[config.mk]
export PLATFORM = asap7
export DESIGN_NAME = hd_receiver_flat
export DESIGN_NICKNAME = d
export VERILOG_FILES = /design/src/rtl/hd_pkg.sv /design/src/rtl/hd_receiver_if.sv /design/src/rtl/hd_rx_stats.sv /design/src/rtl/hd_receiver.sv /design/src/flat_wrapper.sv
export SDC_FILE = /design/constraint.sdc
export NUM_CORES = 1
export LEC_CHECK = 0
export BUFFER_PORTS_ARGS = -buffer_cell BUFx2_ASAP7_75t_R
export CORE_MARGIN = 1
export CORE_UTILIZATION = 30
export CORNER = BC
export CTS_BUF_LIST = BUFx4_ASAP7_75t_R
export CTS_CLUSTER_DIAMETER = 5
export DETAILED_ROUTE_END_ITERATION = 8
export PLACE_DENSITY = 0.62
export RECOVER_POWER = 100
export SYNTH_ARGS = -nofsm -noshare
export SYNTH_HDL_FRONTEND = slang
export SYNTH_SLANG_ARGS = --single-unit
[constraint.sdc]
# times in ps, capacitances in fF
create_clock -name clk -period 190 [get_ports clk]
set_input_delay 28.5 -clock clk [delete_from_list [all_inputs] [get_ports clk]]
set_output_delay 28.5 -clock clk [all_outputs]
set_load 1 [all_outputs]
[src/rtl/hd_pkg.sv]
// Shared types and constants for the hd_receiver pipe-handshake receiver.
// Holds the FSM state encoding, counter widths and a saturating-increment helper.
package hd_pkg;

   typedef enum logic [1:0] {
      EMPTY = 2'd0,
      BUSY  = 2'd1,
      FULL  = 2'd2
   } hd_rx_state_t;

   localparam int HD_BEAT_CNT_W  = 32;
   localparam int HD_STALL_CNT_W = 16;

   // Holds at all-ones instead of wrapping
   function automatic logic [HD_STALL_CNT_W-1:0] hd_sat_inc(input logic [HD_STALL_CNT_W-1:0] v);
      return (v == '1) ? v : v + HD_STALL_CNT_W'(1);
   endfunction

endpackage

[src/rtl/hd_receiver_if.sv]
// Handshake bundle between sender, hd_receiver and downstream consumer.
// slave = receiver side, master = environment driving the receiver.
interface hd_receiver_if #(
   parameter int DATA_WIDTH = 32
) ();

   logic                  pipe_valid;
   logic [DATA_WIDTH-1:0] pipe_data;
   logic                  ready_output;
   logic                  pipe_backup_valid;
   logic                  valid_out;
   logic [DATA_WIDTH-1:0] data_out;
   logic                  ready_in;

   modport slave (
      input  pipe_valid,
      input  pipe_data,
      input  ready_in,
      output ready_output,
      output pipe_backup_valid,
      output valid_out,
      output data_out
   );

   modport master (
      output pipe_valid,
      output pipe_data,
      output ready_in,
      input  ready_output,
      input  pipe_backup_valid,
      input  valid_out,
      input  data_out
   );

endinterface

[src/rtl/hd_rx_stats.sv]
// Beat and stall counters for hd_receiver (built only with HD_RECEIVER_STATS_EN).
// Beat count wraps, stall count saturates; a synchronous clear beats any increment.
module hd_rx_stats
   import hd_pkg::*;
(
   input  logic                      clk,
   input  logic                      rst_n,
   input  logic                      clr,
   input  logic                      beat_inc,
   input  logic                      stall_inc,
   output logic [HD_BEAT_CNT_W-1:0]  beat_count,
   output logic [HD_STALL_CNT_W-1:0] stall_count
);

   always_ff @(posedge clk or negedge rst_n) begin
      if (!rst_n) begin
         beat_count  <= '0;
         stall_count <= '0;
      end else if (clr) begin
         beat_count  <= '0;
         stall_count <= '0;
      end else begin
         if (beat_inc) begin
            beat_count <= beat_count + HD_BEAT_CNT_W'(1);
         end
         if (stall_inc) begin
            stall_count <= hd_sat_inc(stall_count);
         end
      end
   end

endmodule

[src/rtl/hd_receiver.sv]
// Receiving end of the valid/ready pipe: out register plus one-entry skid backup,
// registered ready to the sender. Optional counters under HD_RECEIVER_STATS_EN.
module hd_receiver
   import hd_pkg::*;
#(
   parameter int DATA_WIDTH = 32
) (
   input  logic                      clk,
   input  logic                      rst_n,
   hd_receiver_if.slave              bus
`ifdef HD_RECEIVER_STATS_EN
   ,
   input  logic                      stats_clr,
   output logic [HD_BEAT_CNT_W-1:0]  beat_count,
   output logic [HD_STALL_CNT_W-1:0] stall_count
`endif
);

   hd_rx_state_t          state_reg;
   hd_rx_state_t          state_next;
   logic                  valid_reg;
   logic                  backup_valid_reg;
   logic                  ready_reg;
   logic [DATA_WIDTH-1:0] out_data_reg;
   logic [DATA_WIDTH-1:0] backup_data_reg;

   logic accept;
   logic pop;
   logic load_out;
   logic load_backup;

   assign accept = bus.pipe_valid & ready_reg;
   assign pop    = valid_reg & bus.ready_in;

   always_comb begin
      state_next  = state_reg;
      load_out    = 1'b0;
      load_backup = 1'b0;
      case (state_reg)
         EMPTY: begin
            if (accept) begin
               state_next = BUSY;
               load_out   = 1'b1;
            end
         end
         BUSY: begin
            if (accept && pop) begin
               load_out = 1'b1;
            end else if (accept) begin
               state_next  = FULL;
               load_backup = 1'b1;
            end else if (pop) begin
               state_next = EMPTY;
            end
         end
         FULL: begin
            // ready_reg is low here, so only a pop can happen
            if (pop) begin
               state_next = BUSY;
               load_out   = 1'b1;
            end
         end
         default: state_next = EMPTY;
      endcase
   end

   always_ff @(posedge clk or negedge rst_n) begin
      if (!rst_n) begin
         state_reg        <= EMPTY;
         valid_reg        <= 1'b0;
         backup_valid_reg <= 1'b0;
         ready_reg        <= 1'b0;
         out_data_reg     <= '0;
         backup_data_reg  <= '0;
      end else begin
         state_reg        <= state_next;
         valid_reg        <= (state_next != EMPTY);
         backup_valid_reg <= (state_next == FULL);
         ready_reg        <= (state_next != FULL);
         if (load_out) begin
            out_data_reg <= (state_reg == FULL) ? backup_data_reg : bus.pipe_data;
         end
         if (load_backup) begin
            backup_data_reg <= bus.pipe_data;
         end
      end
   end

   assign bus.valid_out         = valid_reg;
   assign bus.pipe_backup_valid = backup_valid_reg;
   assign bus.ready_output      = ready_reg;
   assign bus.data_out          = out_data_reg;

`ifdef HD_RECEIVER_STATS_EN
   hd_rx_stats u_stats (
      .clk         (clk),
      .rst_n       (rst_n),
      .clr         (stats_clr),
      .beat_inc    (accept),
      .stall_inc   (valid_reg & ~bus.ready_in),
      .beat_count  (beat_count),
      .stall_count (stall_count)
   );
`endif

endmodule
[src/flat_wrapper.sv]
// flat-port wrapper written by rule: the top's interface ports become plain ports
module hd_receiver_flat import hd_pkg::*;
#(
   parameter int DATA_WIDTH = 32
)
  (clk, rst_n, bus_pipe_valid, bus_pipe_data, bus_ready_in, bus_ready_output, bus_pipe_backup_valid, bus_valid_out, bus_data_out);
  hd_receiver_if #(.DATA_WIDTH(DATA_WIDTH)) bus_i ();
  input  logic clk;
  input  logic rst_n;
  input wire logic [$bits(bus_i.pipe_valid)-1:0] bus_pipe_valid;
  input wire logic [$bits(bus_i.pipe_data)-1:0] bus_pipe_data;
  input wire logic [$bits(bus_i.ready_in)-1:0] bus_ready_in;
  output wire logic [$bits(bus_i.ready_output)-1:0] bus_ready_output;
  output wire logic [$bits(bus_i.pipe_backup_valid)-1:0] bus_pipe_backup_valid;
  output wire logic [$bits(bus_i.valid_out)-1:0] bus_valid_out;
  output wire logic [$bits(bus_i.data_out)-1:0] bus_data_out;
  assign bus_i.pipe_valid = bus_pipe_valid;
  assign bus_i.pipe_data = bus_pipe_data;
  assign bus_i.ready_in = bus_ready_in;
  assign bus_ready_output = bus_i.ready_output;
  assign bus_pipe_backup_valid = bus_i.pipe_backup_valid;
  assign bus_valid_out = bus_i.valid_out;
  assign bus_data_out = bus_i.data_out;
  hd_receiver #(.DATA_WIDTH(DATA_WIDTH)) u_core (.clk(clk), .rst_n(rst_n), .bus(bus_i));
endmodule
[asap7_excerpts/config.mk]
# From asap7/config.mk (excerpt)
# A value set with ?= is a default, which the design's own settings replace.
export DONT_USE_CELLS          = *x1p*_ASAP7* *xp*_ASAP7*
export DONT_USE_CELLS          += SDF* ICG*
export IO_PLACER_H             ?= M4
export IO_PLACER_V             ?= M5
export PLACE_DENSITY ?= 0.60
export MIN_ROUTING_LAYER       ?= M2
export MIN_CLK_ROUTING_LAYER   ?= M4
export MAX_ROUTING_LAYER       ?= M7
[asap7_excerpts/tech.lef]
# From asap7/lef/asap7_tech_1x_201209.lef (excerpt)
LAYER M1
  TYPE ROUTING ;
  DIRECTION VERTICAL ;
  PITCH 0.036 ;
  WIDTH 0.018 ;
END M1
LAYER M2
  TYPE ROUTING ;
  DIRECTION HORIZONTAL ;
  WIDTH 0.018 ;
  PITCH 0.045 0.036 ;
END M2
LAYER M3
  TYPE ROUTING ;
  DIRECTION VERTICAL ;
  PITCH 0.036 ;
  WIDTH 0.018 ;
END M3
LAYER M4
  TYPE ROUTING ;
  DIRECTION HORIZONTAL ;
  PITCH 0.048 ;
  WIDTH 0.024 ;
END M4
LAYER M5
  TYPE ROUTING ;
  DIRECTION VERTICAL ;
  PITCH 0.048 ;
  WIDTH 0.024 ;
END M5
LAYER M6
  TYPE ROUTING ;
  DIRECTION HORIZONTAL ;
  PITCH 0.064 ;
  WIDTH 0.032 ;
END M6
LAYER M7
  TYPE ROUTING ;
  DIRECTION VERTICAL ;
  PITCH 0.064 ;
  WIDTH 0.032 ;
  TYPE ROUTING ;
  DIRECTION VERTICAL ;
END M7
# From asap7/lef/asap7sc7p5t_28_R_1x_220121a.lef (excerpt)
SITE asap7sc7p5t
  CLASS CORE ;
  SIZE 0.054 BY 0.270 ;
END asap7sc7p5t
[asap7_excerpts/setRC.tcl]
# From asap7/setRC.tcl (excerpt)
# Resistance in kohm and capacitance in fF, per um of wire. Final timing uses extracted values instead.
set_layer_rc -layer M2 -resistance 4.62311E-02 -capacitance 1.84542E-01
set_layer_rc -layer M3 -resistance 3.63251E-02 -capacitance 1.53955E-01
set_layer_rc -layer M4 -resistance 2.03083E-02 -capacitance 1.89434E-01
set_layer_rc -layer M5 -resistance 1.93005E-02 -capacitance 1.71593E-01
set_layer_rc -layer M6 -resistance 1.18619E-02 -capacitance 1.76146E-01
set_layer_rc -layer M7 -resistance 1.25311E-02 -capacitance 1.47030E-01
set_wire_rc -signal -resistance 3.23151E-02 -capacitance 1.73323E-01
set_wire_rc -clock -resistance 5.13971E-02 -capacitance 1.44549E-01
[asap7_excerpts/cells.lib]
/* Parts of the Liberty data used for synthesis and timing (excerpt, values as in the source).
   Cells: for some kinds of gate, the type with the most total area after synthesis (run 1). Some
   cells of the worst setup path after layout (run 1) are included. Delay tables are given for some
   arcs of that path, cut to the rows and columns near its slews and loads. The other tables are
   samples, cut to their first index points. All files have the units and conditions of the first.
   Other cells, attributes and tables are omitted. */
/* asap7/lib/NLDM/asap7sc7p5t_AO_RVT_FF_nldm_211120.lib.gz */
library (asap7sc7p5t_AO_RVT_FF_nldm_211120) {
  delay_model : table_lookup;
  capacitive_load_unit (1,ff);
  leakage_power_unit : "1pW";
  time_unit : "1ps";
  voltage_unit : "1V";
  input_threshold_pct_fall : 50;
  input_threshold_pct_rise : 50;
  nom_temperature : 0;
  nom_voltage : 0.77;
  output_threshold_pct_fall : 50;
  output_threshold_pct_rise : 50;
  slew_lower_threshold_pct_fall : 10;
  slew_lower_threshold_pct_rise : 10;
  slew_upper_threshold_pct_fall : 90;
  slew_upper_threshold_pct_rise : 90;
  operating_conditions (PVT_0P77V_0C) {
    process : 1;
    temperature : 0;
    voltage : 0.77;
  }
  power_lut_template (power_template_7x7_x1) {
    variable_1 : input_transition_time;
    variable_2 : total_output_net_capacitance;
  }
  cell (AOI21x1_ASAP7_75t_R) {
    area : 0.11664;
    leakage_power () {
      value : 80.7926;
    }
    pin (Y) {
      direction : output;
      function : "(!A1 * !B) + (!A2 * !B)";
      internal_power () {
        related_pin : "B";
        when : "(!A1 * !A2)";
        rise_power (power_template_7x7_x1) {
          index_1 ("5, 10");
          index_2 ("0.36, 0.72, 1.44");
          values ( \
            "0.3248, 0.329582, 0.334552", \
            "0.319334, 0.321987, 0.326667" \
          );
        }
      }
    }
    pin (A1) {
      direction : input;
      capacitance : 1.23979;
    }
    pin (A2) {
      direction : input;
      capacitance : 1.08977;
    }
    pin (B) {
      direction : input;
      capacitance : 1.24162;
    }
  }
}
/* asap7/lib/NLDM/asap7sc7p5t_INVBUF_RVT_FF_nldm_220122.lib.gz */
library (asap7sc7p5t_INVBUF_RVT_FF_nldm_211120) {
  lu_table_template (delay_template_7x7_x1) {
    variable_1 : input_net_transition;
    variable_2 : total_output_net_capacitance;
  }
  cell (BUFx6f_ASAP7_75t_R) {
    area : 0.1458;
    pin (Y) {
      direction : output;
      function : "A";
      timing () {
        related_pin : "A";
        timing_sense : positive_unate;
        timing_type : combinational;
        cell_fall (delay_template_7x7_x1) {
          index_1 ("5, 10, 20, 40");
          index_2 ("23.04, 46.08");
          values ( \
            "20.8956, 30.1405", \
            "22.5971, 31.841", \
            "25.6444, 34.9128", \
            "30.38, 39.6808" \
          );
        }
      }
    }
    pin (A) {
      direction : input;
      capacitance : 1.33316;
    }
  }
  cell (INVx2_ASAP7_75t_R) {
    area : 0.05832;
    pin (Y) {
      direction : output;
      function : "!A";
      timing () {
        related_pin : "A";
        timing_sense : negative_unate;
        timing_type : combinational;
        cell_rise (delay_template_7x7_x1) {
          index_1 ("20, 40");
          index_2 ("1.44, 2.88");
          values ( \
            "8.25895, 11.2629", \
            "10.978, 14.9511" \
          );
        }
      }
    }
    pin (A) {
      direction : input;
      capacitance : 1.32045;
    }
  }
}
/* asap7/lib/NLDM/asap7sc7p5t_OA_RVT_FF_nldm_211120.lib.gz */
library (asap7sc7p5t_OA_RVT_FF_nldm_211120) {
  lu_table_template (delay_template_7x7_x1) {
    variable_1 : input_net_transition;
    variable_2 : total_output_net_capacitance;
  }
  cell (OAI21x1_ASAP7_75t_R) {
    area : 0.11664;
    leakage_power () {
      value : 91.5746;
    }
    pin (Y) {
      direction : output;
      function : "(!A1 * !A2) + (!B)";
      timing () {
        related_pin : "A1";
        timing_sense : negative_unate;
        timing_type : combinational;
        cell_rise (delay_template_7x7_x1) {
          index_1 ("40, 80");
          index_2 ("0.72, 1.44");
          values ( \
            "15.0582, 18.0923", \
            "19.9028, 23.8258" \
          );
        }
      }
    }
    pin (A1) {
      direction : input;
      capacitance : 1.23921;
    }
    pin (A2) {
      direction : input;
      capacitance : 1.07892;
    }
    pin (B) {
      direction : input;
      capacitance : 1.37889;
    }
  }
}
/* asap7/lib/NLDM/asap7sc7p5t_SIMPLE_RVT_FF_nldm_211120.lib.gz */
library (asap7sc7p5t_SIMPLE_RVT_FF_nldm_250407) {
  lu_table_template (delay_template_7x7) {
    variable_1 : input_net_transition;
    variable_2 : total_output_net_capacitance;
  }
  cell (AND3x1_ASAP7_75t_R) {
    area : 0.08748;
    cell_leakage_power : 64.4823;
    leakage_power () {
      value : 64.4823;
    }
    pin (Y) {
      direction : output;
      function : "(A * B * C)";
    }
    pin (A) {
      direction : input;
      capacitance : 0.653322;
    }
    pin (B) {
      direction : input;
      capacitance : 0.612447;
    }
    pin (C) {
      direction : input;
      capacitance : 0.645417;
    }
  }
  cell (AND4x2_ASAP7_75t_R) {
    area : 0.11664;
    pin (Y) {
      direction : output;
      function : "(A * B * C * D)";
      timing () {
        related_pin : "D";
        timing_sense : positive_unate;
        timing_type : combinational;
        cell_rise (delay_template_7x7) {
          index_1 ("5, 10, 20");
          index_2 ("1.44, 2.88, 5.76");
          values ( \
            "26.2911, 29.5639, 34.8911", \
            "26.9154, 30.1883, 35.5136", \
            "27.9629, 31.232, 36.5554" \
          );
        }
      }
    }
    pin (A) {
      direction : input;
      capacitance : 0.656848;
    }
    pin (B) {
      direction : input;
      capacitance : 0.613642;
    }
    pin (C) {
      direction : input;
      capacitance : 0.611367;
    }
    pin (D) {
      direction : input;
      capacitance : 0.629098;
    }
  }
  cell (NOR3x2_ASAP7_75t_R) {
    area : 0.2916;
    pin (Y) {
      direction : output;
      function : "(!A * !B * !C)";
      timing () {
        related_pin : "C";
        timing_sense : negative_unate;
        timing_type : combinational;
        cell_fall (delay_template_7x7) {
          index_1 ("20, 40, 80");
          index_2 ("1.44, 2.88");
          values ( \
            "14.0305, 16.0939", \
            "18.3537, 20.9608", \
            "24.3578, 27.6612" \
          );
        }
      }
    }
    pin (A) {
      direction : input;
      capacitance : 2.90047;
    }
    pin (B) {
      direction : input;
      capacitance : 2.83544;
    }
    pin (C) {
      direction : input;
      capacitance : 2.63188;
    }
  }
  cell (OR4x1_ASAP7_75t_R) {
    area : 0.10206;
    cell_leakage_power : 68.2901;
    leakage_power () {
      value : 68.2901;
    }
    pin (Y) {
      direction : output;
      function : "(A) + (B) + (C) + (D)";
    }
    pin (A) {
      direction : input;
      capacitance : 0.65693;
    }
    pin (B) {
      direction : input;
      capacitance : 0.613645;
    }
    pin (C) {
      direction : input;
      capacitance : 0.612334;
    }
    pin (D) {
      direction : input;
      capacitance : 0.630443;
    }
  }
}
/* asap7/lib/NLDM/asap7sc7p5t_SEQ_RVT_FF_nldm_220123.lib */
library (asap7sc7p5t_SEQ_RVT_FF_nldm_220123) {
  lu_table_template (delay_template_7x7) {
    variable_1 : input_net_transition;
    variable_2 : total_output_net_capacitance;
  }
  power_lut_template (passive_power_template_7x1) {
    variable_1 : input_transition_time;
  }
  cell (DFFASRHQNx1_ASAP7_75t_R) {
    area : 0.37908;
    leakage_power () {
      value : 190.671;
    }
    pin (QN) {
      direction : output;
      function : "IQN";
      timing () {
        related_pin : "CLK";
        timing_sense : non_unate;
        timing_type : rising_edge;
        cell_fall (delay_template_7x7) {
          index_1 ("10, 20");
          index_2 ("2.88, 5.76");
          values ( \
            "48.2945, 57.9249", \
            "51.0991, 60.73" \
          );
        }
      }
    }
    pin (CLK) {
      direction : input;
      capacitance : 0.503152;
      internal_power () {
        when : "(!D * !RESETN * !SETN * !QN)";
        rise_power (passive_power_template_7x1) {
          index_1 ("5, 10");
          values ( \
            "0.3345, 0.32966" \
          );
        }
      }
    }
    pin (D) {
      direction : input;
      capacitance : 0.623429;
    }
    pin (RESETN) {
      direction : input;
      capacitance : 0.802909;
    }
    pin (SETN) {
      direction : input;
      capacitance : 1.16446;
    }
    ff (IQN,IQNN) {
      clear : "!SETN";
      clocked_on : "CLK";
      next_state : "!D";
      preset : "!RESETN";
    }
  }
}
=== Word-level counts from Yosys, hierarchy flattened ===
Cells that the tools add are included.

* Bitwise gates (word level): 2
* Multiplexer cells: 13
* Equal/unequal tests: 4
* Reductions and logical operators: 3

{| class="wikitable"
|+ Operator list
! cell !! number
|-
| $mux 32 || 1
|-
| $mux 2 || 5
|-
| $pmux 2 s3 || 1
|-
| $mux 1 || 5
|-
| $eq 2x2->1 const B || 2
|-
| $pmux 1 s3 || 1
|-
| $and 1x1->1 || 2
|-
| $eq 2x1->1 const B || 1
|-
| $logic_not 2->1 || 1
|-
| $ne 2x2->1 const B || 1
|-
| $reduce_bool 2->1 || 1
|-
| $logic_and 1x1->1 || 1
|}

* Bits of input ports: 36
* Output and inout bits: 35
* Register bits after elaboration: 69
* Logic and storage cells: 28

=== Logic depth before layout (Yosys ltp) ===
Gate-level depths: netlist (run 1).

* Word-level depth: 6
* Mapped depth: 6
* Gate-level depth less buffers: 4

=== Least setup slack after synthesis (run 1) ===
Ideal clock, no wire load.

* Kind: register to register
* Start point: register, netlist name u_core.bus.pipe_backup_valid
* End point: register u_core.out_data_reg[10] (netlist: u_core.bus.data_out[10])
* Stages on the path, launching flop included: 6
* Period minus slack after synthesis: 169.6 ps
* Path slack: 20.4 ps
* Arrival: 154.6 ps
* Library setup time: 15.0 ps
* Path buffers: 2
* Data required time: 175.0 ps
* Cell sequence: DFFASRHQNx1 -> BUFx6f -> AND4x2 -> NOR3x2 -> BUFx12f -> OAI21x1

{| class="wikitable"
|+ RTL lines
! element !! RTL line !! source
|-
| to (signal assigned) || hd_receiver.sv:81 || <nowiki>out_data_reg <= (state_reg == FULL) ? backup_data_reg : bus.pipe_data;</nowiki>
|-
| to (decl) || hd_receiver.sv:24 || <nowiki>logic [DATA_WIDTH-1:0] out_data_reg;</nowiki>
|}

=== Use of the excerpt's cells after synthesis (run 1) ===
{| class="wikitable"
|+ Instances and area
! cell !! number !! area of all instances (um2)
|-
| DFFASRHQNx1 || 68 || 25.777
|-
| AOI21x1 || 34 || 3.966
|-
| OAI21x1 || 33 || 3.849
|-
| OR4x1 || 32 || 3.266
|-
| AND3x1 || 33 || 2.887
|-
| NOR3x2 || 1 || 0.292
|-
| AND4x2 || 2 || 0.233
|-
| BUFx6f || 1 || 0.146
|-
| INVx2 || 2 || 0.117
|-
| other types (13) || 173 || 13.107
|-
| all cells || 379 || 53.640
|}

=== Cell delays on the worst setup path of the routed design (run 1) ===
With extracted wires. A load is pins plus wire; the timer also models wire resistance, so a delay can differ from the table's value at that load.

* Kind: register to register
* Launch clock arrival: 46.9 ps

{| class="wikitable"
|+ Arc by arc
! cell !! pins !! edge in and out !! wire delay to the input (ps) !! input transition (ps) !! output load (fF) !! cell delay (ps) !! arrival at the output (ps)
|-
| DFFASRHQNx1 || CLK -> QN || rise -> fall || 0.0 || 16.2 || 4.79 || 56.2 || 103.1
|-
| INVx2 || A -> Y || fall -> rise || 0.4 || 38.2 || 2.17 || 12.6 || 116.1
|-
| AND4x2 || D -> Y || rise -> rise || 0.2 || 15.5 || 4.10 || 32.9 || 149.2
|-
| NOR3x2 || C -> Y || rise -> fall || 0.3 || 21.2 || 2.44 || 15.7 || 165.2
|-
| BUFx6f || A -> Y || fall -> fall || 0.1 || 17.0 || 30.59 || 20.0 || 185.3
|-
| OAI21x1 || A1 -> Y || fall -> rise || 17.2 || 60.5 || 0.71 || 17.5 || 220.1
|}

* Arrival: 220.1 ps
* Data required time: 222.9 ps
* Path slack: 2.8 ps

==> metrics.cfg, run 1 <==
[power_and_ir_drop]
power_frac_comb=0.475
vdd_ir_drop_max_v=0.00874
seq_power_share=0.406
p_int_mw=1.68
switchingPower_mw=1.09
p_sw_frac=0.394
clockPowerShare=0.118
leakage_nw=30.0
cellPowerDensity_nw_per_um2=42700

[logic_synthesis]
netlist_area_sq_um=53.6
yosysSeqAreaShare=0.481
synth_top_area_share=0.481
synth_area_leader_cell=DFFASRHQNx1
syn_area_per_cell_sq_um=0.142
synth_warnings=1
yosys-top-cells-area=DFFASRHQNx1 48%, AOI21x1 7.4%, OAI21x1 7.2%
ys_seq_elements=68
synth_cells=379
synth.distinct_cells=22

[clock_tree]
numCtsBuffers=9
cts_tree=done
clock-sinks=68
path_clk_slew_ps=16
clk_path_buf_depth=2
htreeDepth=3
root_buffer=BUFx4
insertion_delay_ps=47

[worst_setup_path]
cp_data_arrival_time_ps=220
end_kind=flip-flop
regToRegStartpoint=u_core.bus.pipe_backup_valid
critPathLaunchType=flip-flop
path_cells=INVx2 > AND4x2 > NOR3x2 > BUFx6f > OAI21x1
crit_path_max_incr_delay_ps=56
path_buf_inv=2
cp_top_family=flip-flops
crit_slowest_cell=DFFASRHQNx1
crit_path_max_fanout=22
worstPathRequired_ps=223
startpoint=u_core.bus.pipe_backup_valid
critPathKind=flip-flop to flip-flop

[timing]
max_slew.worst_pin.slew_ps=88.0
finalCritPeriodShare=0.985
slew_headroom=0.725
hold_viol_final=0
drv_slew=0
finalSetupViolations=0
fin_crit_ps=187
skew_ps=3.12
max_freq_mhz=5340
hold_slack_ps=2.76

[run]
drv_cap=0

[final_layout]
nets=556
layout-drive-gt1-share=0.288
layout.cells.most_common=BUFx2
insertedDiodeCount=0
layout_common_cells=77 x BUFx2, 68 x DFFASRHQNx1, 68 x TIEHIx1
area_growth_pct=21.4
stdcell_area_sq_um=65.1
fillerInstances=916

[placement]
place_congestion=0.570
dpl.hpwl_um=877
placedInstanceArea_sq_um=63.6
io_buffer_count=70

[grt]
grt_first_pass_wirelength_um=1930
grt_overflow=0
grt_max_degree=33
first_global_vias=3827
grt_util_all_layers=0.0658

[drt]
route.detailed.drc=0
drt-m2-wl_um=437
wl_m4_um=117
drt_iter0_markers=101
via_count=4011
drt_pass1_iterations=4
via_per_inst=6.45
wire_per_inst_um=1.95
wl_m3_um=614
ant_nets=0
routed_wl_um=1220

[floorplanning]
start_util=0.304
fp-row-count=49
die_area_sq_um=236
io_pins=71
die_y_um=15.4
die_w_um=15.4
coreArea_sq_um=176

[run_status]
status=finished clean

[worst_hold_path]
min_path_type=primary input to asynchronous set/reset pin

[Yosys cell counts]
| library cell | number |
|---|---|
| DFFASRHQNx1 | 68 |
| INVx1 | 65 |
| AOI21x1 | 34 |
| AND3x1 | 33 |
| OAI21x1 | 33 |
| OA21x2 | 32 |
| OR3x1 | 32 |
| OR4x1 | 32 |
| BUFx2 | 24 |
| AO21x1 | 6 |
| BUFx3 | 4 |
| BUFx12f | 3 |
| AND4x2 | 2 |
| INVx2 | 2 |
| NAND2x1 | 2 |
| AND2x2 | 1 |
| AND5x2 | 1 |
| BUFx6f | 1 |
| INVx3 | 1 |
| NOR3x2 | 1 |
| OA211x2 | 1 |
| TIEHIx1 | 1 |
[worst paths after layout]
| check | slack, ps | cells past startpoint | end |
|---|---|---|---|
| worst min register to register | 38 | 1 | u_core.backup_data_reg[17] |
| worst max-delay path | 3 | 5 | u_core.bus.data_out[11] |
| worst max register to register | 3 | 5 | u_core.bus.data_out[11] |
| worst min-delay path | 3 | 2 | u_core.bus.data_out[10] |
| max in group asynchronous | 114 | 3 | u_core.backup_data_reg[30] |
| min in group clk | 6 | 3 | u_core.bus.pipe_backup_valid |
[worst register-to-register path: stages (launching register included)]
cell and delay [ps]:
DFFASRHQNx1 56, INVx2 13, AND4x2 33, NOR3x2 16, BUFx6f 20, OAI21x1 35
[per-layer routing]
| layer | GRT usage | part of all wire | up-vias |
|---|---|---|---|
| M5 | 0.0186 | 0.039 | 0 |
| M4 | 0.0256 | 0.096 | 54 |
| M2 | 0.142 | 0.36 | 2213 |
| M6 | 0 | 0 | 0 |
| M1 | - | - | 1495 |
| M7 | 0 | 0 | - |
| M3 | 0.135 | 0.50 | 249 |
[power groups by stage]
stage	clock (mW)	sequential [mW]	combinational, mW
floorplan	0	1.11	1.10
global placement	0	1.14	1.31
detailed placement	0	1.15	1.33
CTS	0.334	1.13	1.33
global route	0.351	1.15	1.39
finish	0.329	1.13	1.32
[through the flow]
step                      setup TNS (ps)   util  std cells  setup slack, ps  total power [mW]
after floorplan                        0      -        446             20.4              2.20
after global placement                 0  0.361        603             17.7              2.45
after detailed placement               0  0.361        603             14.9              2.48
after CTS                              0  0.369        621             11.1              2.80
after global routing               -1.47  0.369        622           -0.579              2.89
final                                  0  0.369        622             2.80              2.78
[what timing repair did]
action                                  4_1_cts  5_1_grt
hold endpoints to repair                     24        0
setup buffers                                 0        1
resized for setup                             0        0
endpoints found under the setup margin        0       11
hold buffers                                  3        0
[kinds of logic after synthesis]
group                  after synthesis  share of synthesized area
buffers and inverters              100                      0.113
and+or+nand+nor                    104                      0.187
other                                1                   0.000815
AOI/OAI and AO/OA                  106                      0.219
DFF                                 68                      0.481
[area by class of cell]
type	instances	area, sq um	area share
flip-flops and latches	68	25.8	0.396
multi-input cells	210	21.8	0.334
repair buffers	95	7.36	0.113
inverters	68	3.03	0.0466
tie cells	68	2.97	0.0457
well taps	98	2.86	0.0439
clock buffers	11	1.12	0.0172
clock inverters	4	0.233	0.00358
No activity file was read; power rests on OpenSTA's default activity.
==> run 2, diff against run 1 <==
Settings changed: ABC_AREA set to 1, MAX_ROUTING_LAYER set to M5.
==> metrics.cfg, run 2 <==
[power_and_ir_drop]
vdd_ir_drop_max_v=0.0115  ; was 0.00874 V
power.total_mw=2.96  ; was 2.78 mW
cellPowerDensity_nw_per_um2=43800  ; was 42700 nW/um^2
clockPowerShare=0.108  ; was 0.118
seq_power_share=0.344  ; was 0.406
leakage_nw=29.7  ; was 30.0 nW
switchingPower_mw=1.26  ; was 1.09 mW
p_int_mw=1.70  ; was 1.68 mW
power_frac_comb=0.548  ; was 0.475
p_sw_frac=0.427  ; was 0.394

[clock_tree]
htreeDepth=3  ; unchanged
post_cts_resized=0  ; unchanged
clk_path_buf_depth=2  ; unchanged
clock-sinks=68  ; unchanged
insertion_delay_ps=46  ; was 47 ps
numCtsBuffers=9  ; unchanged
path_clk_slew_ps=16  ; about the same
cts_tree=done  ; unchanged
root_buffer=BUFx4  ; unchanged

[floorplanning]
start_util=0.308  ; was 0.304
die_area_sq_um=240  ; was 236 sq um
coreArea_sq_um=178  ; was 176 sq um
fp-row-count=49  ; unchanged
io_pins=71  ; unchanged
die_w_um=15.5  ; was 15.4 um
die_y_um=15.5  ; was 15.4 um

[worst_setup_path]
end_kind=flip-flop  ; unchanged
critPathLaunchType=flip-flop  ; unchanged
worstPathRequired_ps=223  ; about the same
critPathKind=flip-flop to flip-flop  ; unchanged
cp_data_arrival_time_ps=215  ; was 220 ps
crit_path_max_fanout=28  ; was 22

[logic_synthesis]
synth_common_cells=79 x OAI21x1, 68 x DFFASRHQNx1, 62 x INVx1  ; was 68 x DFFASRHQNx1, 65 x INVx1, 34 x AOI21x1
ys_seq_elements=68  ; unchanged
yosysMostFrequentCell=OAI21x1  ; was DFFASRHQNx1
synth_warnings=1  ; unchanged
synth_area_leader_cell=DFFASRHQNx1  ; unchanged
yosys-top-cells-area=DFFASRHQNx1 47%, OAI21x1 17%, NOR2x1 8.5%  ; was DFFASRHQNx1 48%, AOI21x1 7.4%, OAI21x1 7.2%
synth_cells=385  ; was 379
yosysSeqAreaShare=0.471  ; was 0.481
netlist_area_sq_um=54.7  ; was 53.6 sq um
syn_area_per_cell_sq_um=0.142  ; about the same
synth_top_area_share=0.471  ; was 0.481
ys_async_sr_fraction=1.00  ; unchanged
synth.distinct_cells=22  ; unchanged
synthFlopType=DFFASRHQNx1  ; unchanged

[grt]
first_global_vias=3692  ; was 3827
grt_util_all_layers=0.0754  ; was 0.0658
grt_first_pass_wirelength_um=1800  ; was 1930 um
grt_overflow=0  ; unchanged
grt_max_degree=69  ; was 33

[drt]
drt_iter0_markers=77  ; was 101
route.detailed.drc=0  ; unchanged
via_per_inst=5.63  ; was 6.45
via_count=3701  ; was 4011
wire_per_inst_um=1.62  ; was 1.95 um
drt-m2-wl_um=423  ; was 437 um
wl_m4_um=80  ; was 117 um
ant_nets=0  ; unchanged
drt_pass1_iterations=3  ; was 4
routed_wl_um=1060  ; was 1220 um
wl_m3_um=516  ; was 614 um

[final_layout]
layout.cells.most_common=BUFx2  ; unchanged
layout_common_cells=105 x BUFx2, 79 x OAI21x1, 68 x DFFASRHQNx1, 68 x TIEHIx1, 63 x INVx1  ; was 77 x BUFx2, 68 x DFFASRHQNx1, 68 x TIEHIx1
insertedDiodeCount=0  ; unchanged
nets=591  ; was 556
area_growth_pct=23.7  ; was 21.4%
layout-drive-gt1-share=0.313  ; was 0.288

[worst_hold_path]
min_path_type=primary input to flip-flop  ; was primary input to asynchronous set/reset pin

[run]
drv_cap=0  ; unchanged

[timing]
hold_slack_ps=4.74  ; was 2.76 ps
finalSetupTns_ps=0  ; unchanged
fin_crit_ps=182  ; was 187 ps
max_freq_mhz=5500  ; was 5340 MHz
max_slew.worst_pin.slew_ps=242  ; was 88.0 ps
drv_slew=0  ; unchanged
rsz0062_at_grt=no
hold_viol_final=0  ; unchanged
skew_ps=2.64  ; was 3.12 ps
finalSetupViolations=0  ; unchanged
finalCritPeriodShare=0.957  ; was 0.985
slew_headroom=0.244  ; was 0.725

[run_status]
status=finished clean  ; unchanged

[placement]
place_congestion=0.585  ; was 0.570
io_buffer_count=70  ; unchanged
dpl.hpwl_um=723  ; was 877 um

-- run 2: layer usage --
layer	GRT usage	part of all wire
M2	0.125	0.40
M3	0.115	0.49
M4	0.0237	0.075
M5	0.0192	0.039
M6	-	0
M7	-	0
-- run 2: repair_timing --
action                                 4_1_cts  5_1_grt
endpoints found under the hold margin       34        0
hold buffers                                33        0
setup buffers                                0        0
-- run 2: area by class of cell --
class	count	area (sq um)
Fill cell	898	110
Sequential cell	68	25.8
Multi-Input combinational cell	227	22.7
Timing Repair Buffer	116	9.08
Tie cell	68	2.97
Inverter	65	2.93
Tap cell	98	2.86
Clock buffer	10	1.02
Clock inverter	5	0.292
-- run 2: worst paths after layout --
kind | from | end | slack [ps] | cells after the start
max in group asynchronous | rst_n | u_core.backup_data_reg[17] | 91 | 3
min reg2reg | u_core.bus.data_out[29] | u_core.bus.data_out[29] | 44 | 3
min | bus_ready_in | u_core.state_reg[0] | 5 | 4
max | u_core.bus.pipe_backup_valid | u_core.backup_data_reg[15] | 8 | 6
min in group asynchronous | rst_n | u_core.bus.data_out[10] | 47 | 3
max reg2reg | u_core.bus.pipe_backup_valid | u_core.backup_data_reg[15] | 8 | 6
-- run 2: through the flow --
step	setup WS [ps]	std cells	util	cell area [sq um]
after floorplan	30.5	452	-	57.6
after global placement	16.0	609	0.361	64.2
after detailed placement	14.5	609	0.361	64.2
after CTS	11.9	657	0.382	68.0
after global routing	2.85	657	0.380	67.7
final	8.15	657	0.380	67.7
-- run 2: power by group through the flow --
stage | combinational (mW) | sequential, mW | clock [mW]
2_1_floorplan | 1.42 | 1.01 | 0
3_3_place_gp | 1.62 | 1.03 | 0
3_5_place_dp | 1.64 | 1.03 | 0
4_1_cts | 1.66 | 1.02 | 0.330
5_1_grt | 1.72 | 1.03 | 0.343
6_report | 1.62 | 1.02 | 0.319
-- run 2: worst max-delay path: stages (launching register included) --
cell	delay, ps
DFFASRHQNx1	66
INVx5	14
NOR2x2	9
NAND3x1	18
BUFx6f	25
NOR2x1	15
NOR2x1	9
-- run 2: kinds of logic (layout without fill, tap and decap cells) --
| logic type | after synthesis | in the layout | share of synthesized area |
|---|---|---|---|
| buf+inv | 89 | 196 | 0.109 |
| simple gates | 112 | 112 | 0.186 |
| other cells | 1 | 68 | 0.000800 |
| flops | 68 | 68 | 0.471 |
| compound gates | 115 | 115 | 0.233 |
==> run 3, diff against run 2 <==
Settings changed: PLACE_DENSITY 0.62 to not set.
==> metrics.cfg, run 3 (same netlist as run 2, synthesis figures left out) <==
[timing]
skew_ps=2.62  ; was 2.64 ps
finalSetupViolations=0  ; unchanged
max_freq_mhz=5500  ; about the same
finalSetupTns_ps=0  ; unchanged
fin_crit_ps=182  ; about the same
finalCritPeriodShare=0.957  ; about the same
setup_ws_ps=8.12  ; was 8.15 ps
drv_slew=0  ; unchanged
slew_headroom=0.637  ; was 0.244
max_slew.worst_pin.slew_ps=116  ; was 242 ps
rsz0062_at_grt=no  ; unchanged
hold_viol_final=0  ; unchanged

[clock_tree]
insertion_delay_ps=47  ; was 46 ps
cts_tree=done  ; unchanged
clk_path_buf_depth=2  ; unchanged
numCtsBuffers=9  ; unchanged
root_buffer=BUFx4  ; unchanged
htreeDepth=3  ; unchanged
path_clk_slew_ps=16  ; about the same
clock-sinks=68  ; unchanged
post_cts_resized=0  ; unchanged

[drt]
via_count=3740  ; was 3701
route.detailed.drc=0  ; unchanged
drt_pass1_iterations=3  ; unchanged
ant_nets=0  ; unchanged
wire_per_inst_um=1.59  ; was 1.62 um
via_per_inst=5.64  ; was 5.63
drt_iter0_markers=46  ; was 77
routed_wl_um=1060  ; about the same

[floorplanning]
die_w_um=15.5  ; unchanged
fp-row-count=49  ; unchanged
coreArea_sq_um=178  ; unchanged
io_pins=71  ; unchanged
start_util=0.308  ; unchanged
die_area_sq_um=240  ; unchanged
die_y_um=15.5  ; unchanged

[final_layout]
nets=597  ; was 591
area_growth_pct=25.1  ; was 23.7%
layout.cells.most_common=BUFx2  ; unchanged
utilization=0.385  ; was 0.380
layout_common_cells=110 x BUFx2, 79 x OAI21x1, 68 x DFFASRHQNx1, 68 x TIEHIx1, 62 x INVx1  ; was 105 x BUFx2, 79 x OAI21x1, 68 x DFFASRHQNx1, 68 x TIEHIx1, 63 x INVx1
layout-drive-gt1-share=0.326  ; was 0.313
fillerInstances=922  ; was 898
insertedDiodeCount=0  ; unchanged

[run_status]
status=finished clean  ; unchanged

[run]
drv_cap=0  ; unchanged

[grt]
grt_max_degree=35  ; was 69
grt_overflow=0  ; unchanged
busiest_layer=M2  ; unchanged
grt_util_m4=0.0250  ; was 0.0237
grt_first_pass_wirelength_um=1740  ; was 1800 um
grtUsagem3=0.106  ; was 0.115
m2_usage=0.128  ; was 0.125
first_global_vias=3550  ; was 3692
grt_util_all_layers=0.0735  ; was 0.0754

[placement]
io_buffer_count=70  ; unchanged
dpl.hpwl_um=772  ; was 723 um
place_ws_ps=12.6  ; was 14.5 ps
place_congestion=0.592  ; was 0.585

[worst_setup_path]
critPathLaunchType=flip-flop  ; unchanged
cp_top_family=simple AND/OR/NAND/NOR gates  ; was flip-flops
end_kind=flip-flop  ; unchanged
cp_data_arrival_time_ps=216  ; was 215 ps
crit_path_max_fanout=32  ; was 28
crit_path_max_incr_delay_ps=40  ; was 66 ps
worstPathRequired_ps=224  ; was 223 ps
critPathKind=flip-flop to flip-flop  ; unchanged
path_buf_inv=3  ; was 2
path_cells=BUFx2 > INVx5 > NOR2x2 > NAND3x2 > BUFx6f > AND2x2 > NOR2x1  ; was INVx5 > NOR2x2 > NAND3x1 > BUFx6f > NOR2x1 > NOR2x1
crit_slowest_cell=DFFASRHQNx1  ; unchanged

[power_and_ir_drop]
vdd_ir_drop_max_v=0.00913  ; was 0.0115 V
leakage_nw=30.3  ; was 29.7 nW
cellPowerDensity_nw_per_um2=43900  ; was 43800 nW/um^2

[worst_hold_path]
min_path_type=primary input to flip-flop  ; unchanged

## run 3: cell count changes in the layout (fill, tap and decap cells not counted)
| cell | delta |
|---|---|
| BUFx2 | +5 |
| BUFx4 | +1 |
| BUFx6f | +1 |
| INVx1 | -1 |
| NAND2x1 | -1 |
| NAND2x2 | +1 |
| NAND3x1 | -1 |
| NAND3x2 | +1 |
## run 3: path summary, 6_finish.rpt
kind	slack, ps	start	end	cells after the start
setup / recovery	8	u_core.bus.pipe_backup_valid	u_core.backup_data_reg[13]	7
hold / removal	5	bus_pipe_valid	u_core.state_reg[0]	3
setup reg to reg	8	u_core.bus.pipe_backup_valid	u_core.backup_data_reg[13]	7
hold reg to reg	44	u_core.bus.data_out[21]	u_core.bus.data_out[21]	3
max in group asynchronous	108	rst_n	u_core.bus.data_out[9]	4
min in group asynchronous	6	rst_n	u_core.backup_data_reg[31]	3
## run 3: layer usage
metal | part of all wire | wire, um | up-vias
M1 | - | - | 1468
M2 | 0.41 | 438 | 2079
M3 | 0.47 | 499 | 155
M4 | 0.071 | 75 | 38
M5 | 0.041 | 43 | 0
M6 | 0 | 0 | 0
M7 | 0 | 0 | -
## run 3: what timing repair did
| action | 4_1_cts | 5_1_grt |
|---|---|---|
| setup buffers | 0 | 2 |
| hold buffers | 35 | 0 |
| endpoints found under the hold margin | 48 | 0 |
| endpoints found under the setup margin | 0 | 7 |
## run 3: per-stage QoR
| stage | cell area, sq um | std cells | power [mW] | hold WS, ps |
|---|---|---|---|---|
| after floorplan | 57.6 | 452 | 2.43 | 11.6 |
| after global placement | 64.5 | 611 | 2.67 | 37.3 |
| after detailed placement | 64.5 | 611 | 2.69 | 38.1 |
| after CTS | 68.4 | 661 | 3.04 | 2.43 |
| after global routing | 68.4 | 663 | 3.14 | 1.78 |
| final | 68.4 | 663 | 3.00 | 4.77 |
## run 3: where the power goes
part | switching (mW) | leakage, nW | internal, mW
Sequential | 0.0933 | 7.96 | 0.916
Clock | 0.189 | 0.968 | 0.144
Combinational | 0.992 | 21.4 | 0.669
Total | 1.27 | 30.3 | 1.73
## run 3: worst min-delay path, cell delays in order
cell	delay [ps]
BUFx2	12
AO21x1	16
OAI21x1	7
## run 3: area by class of cell
type	count	area, sq um	share of cell area
tap	98	2.86	0.0418
inverter	65	2.95	0.0430
multi-input combinational	227	22.9	0.335
clock inverter	4	0.233	0.00341
timing repair buffer	122	9.59	0.140
clock buffer	11	1.12	0.0164
sequential	68	25.8	0.377
tie	68	2.97	0.0435
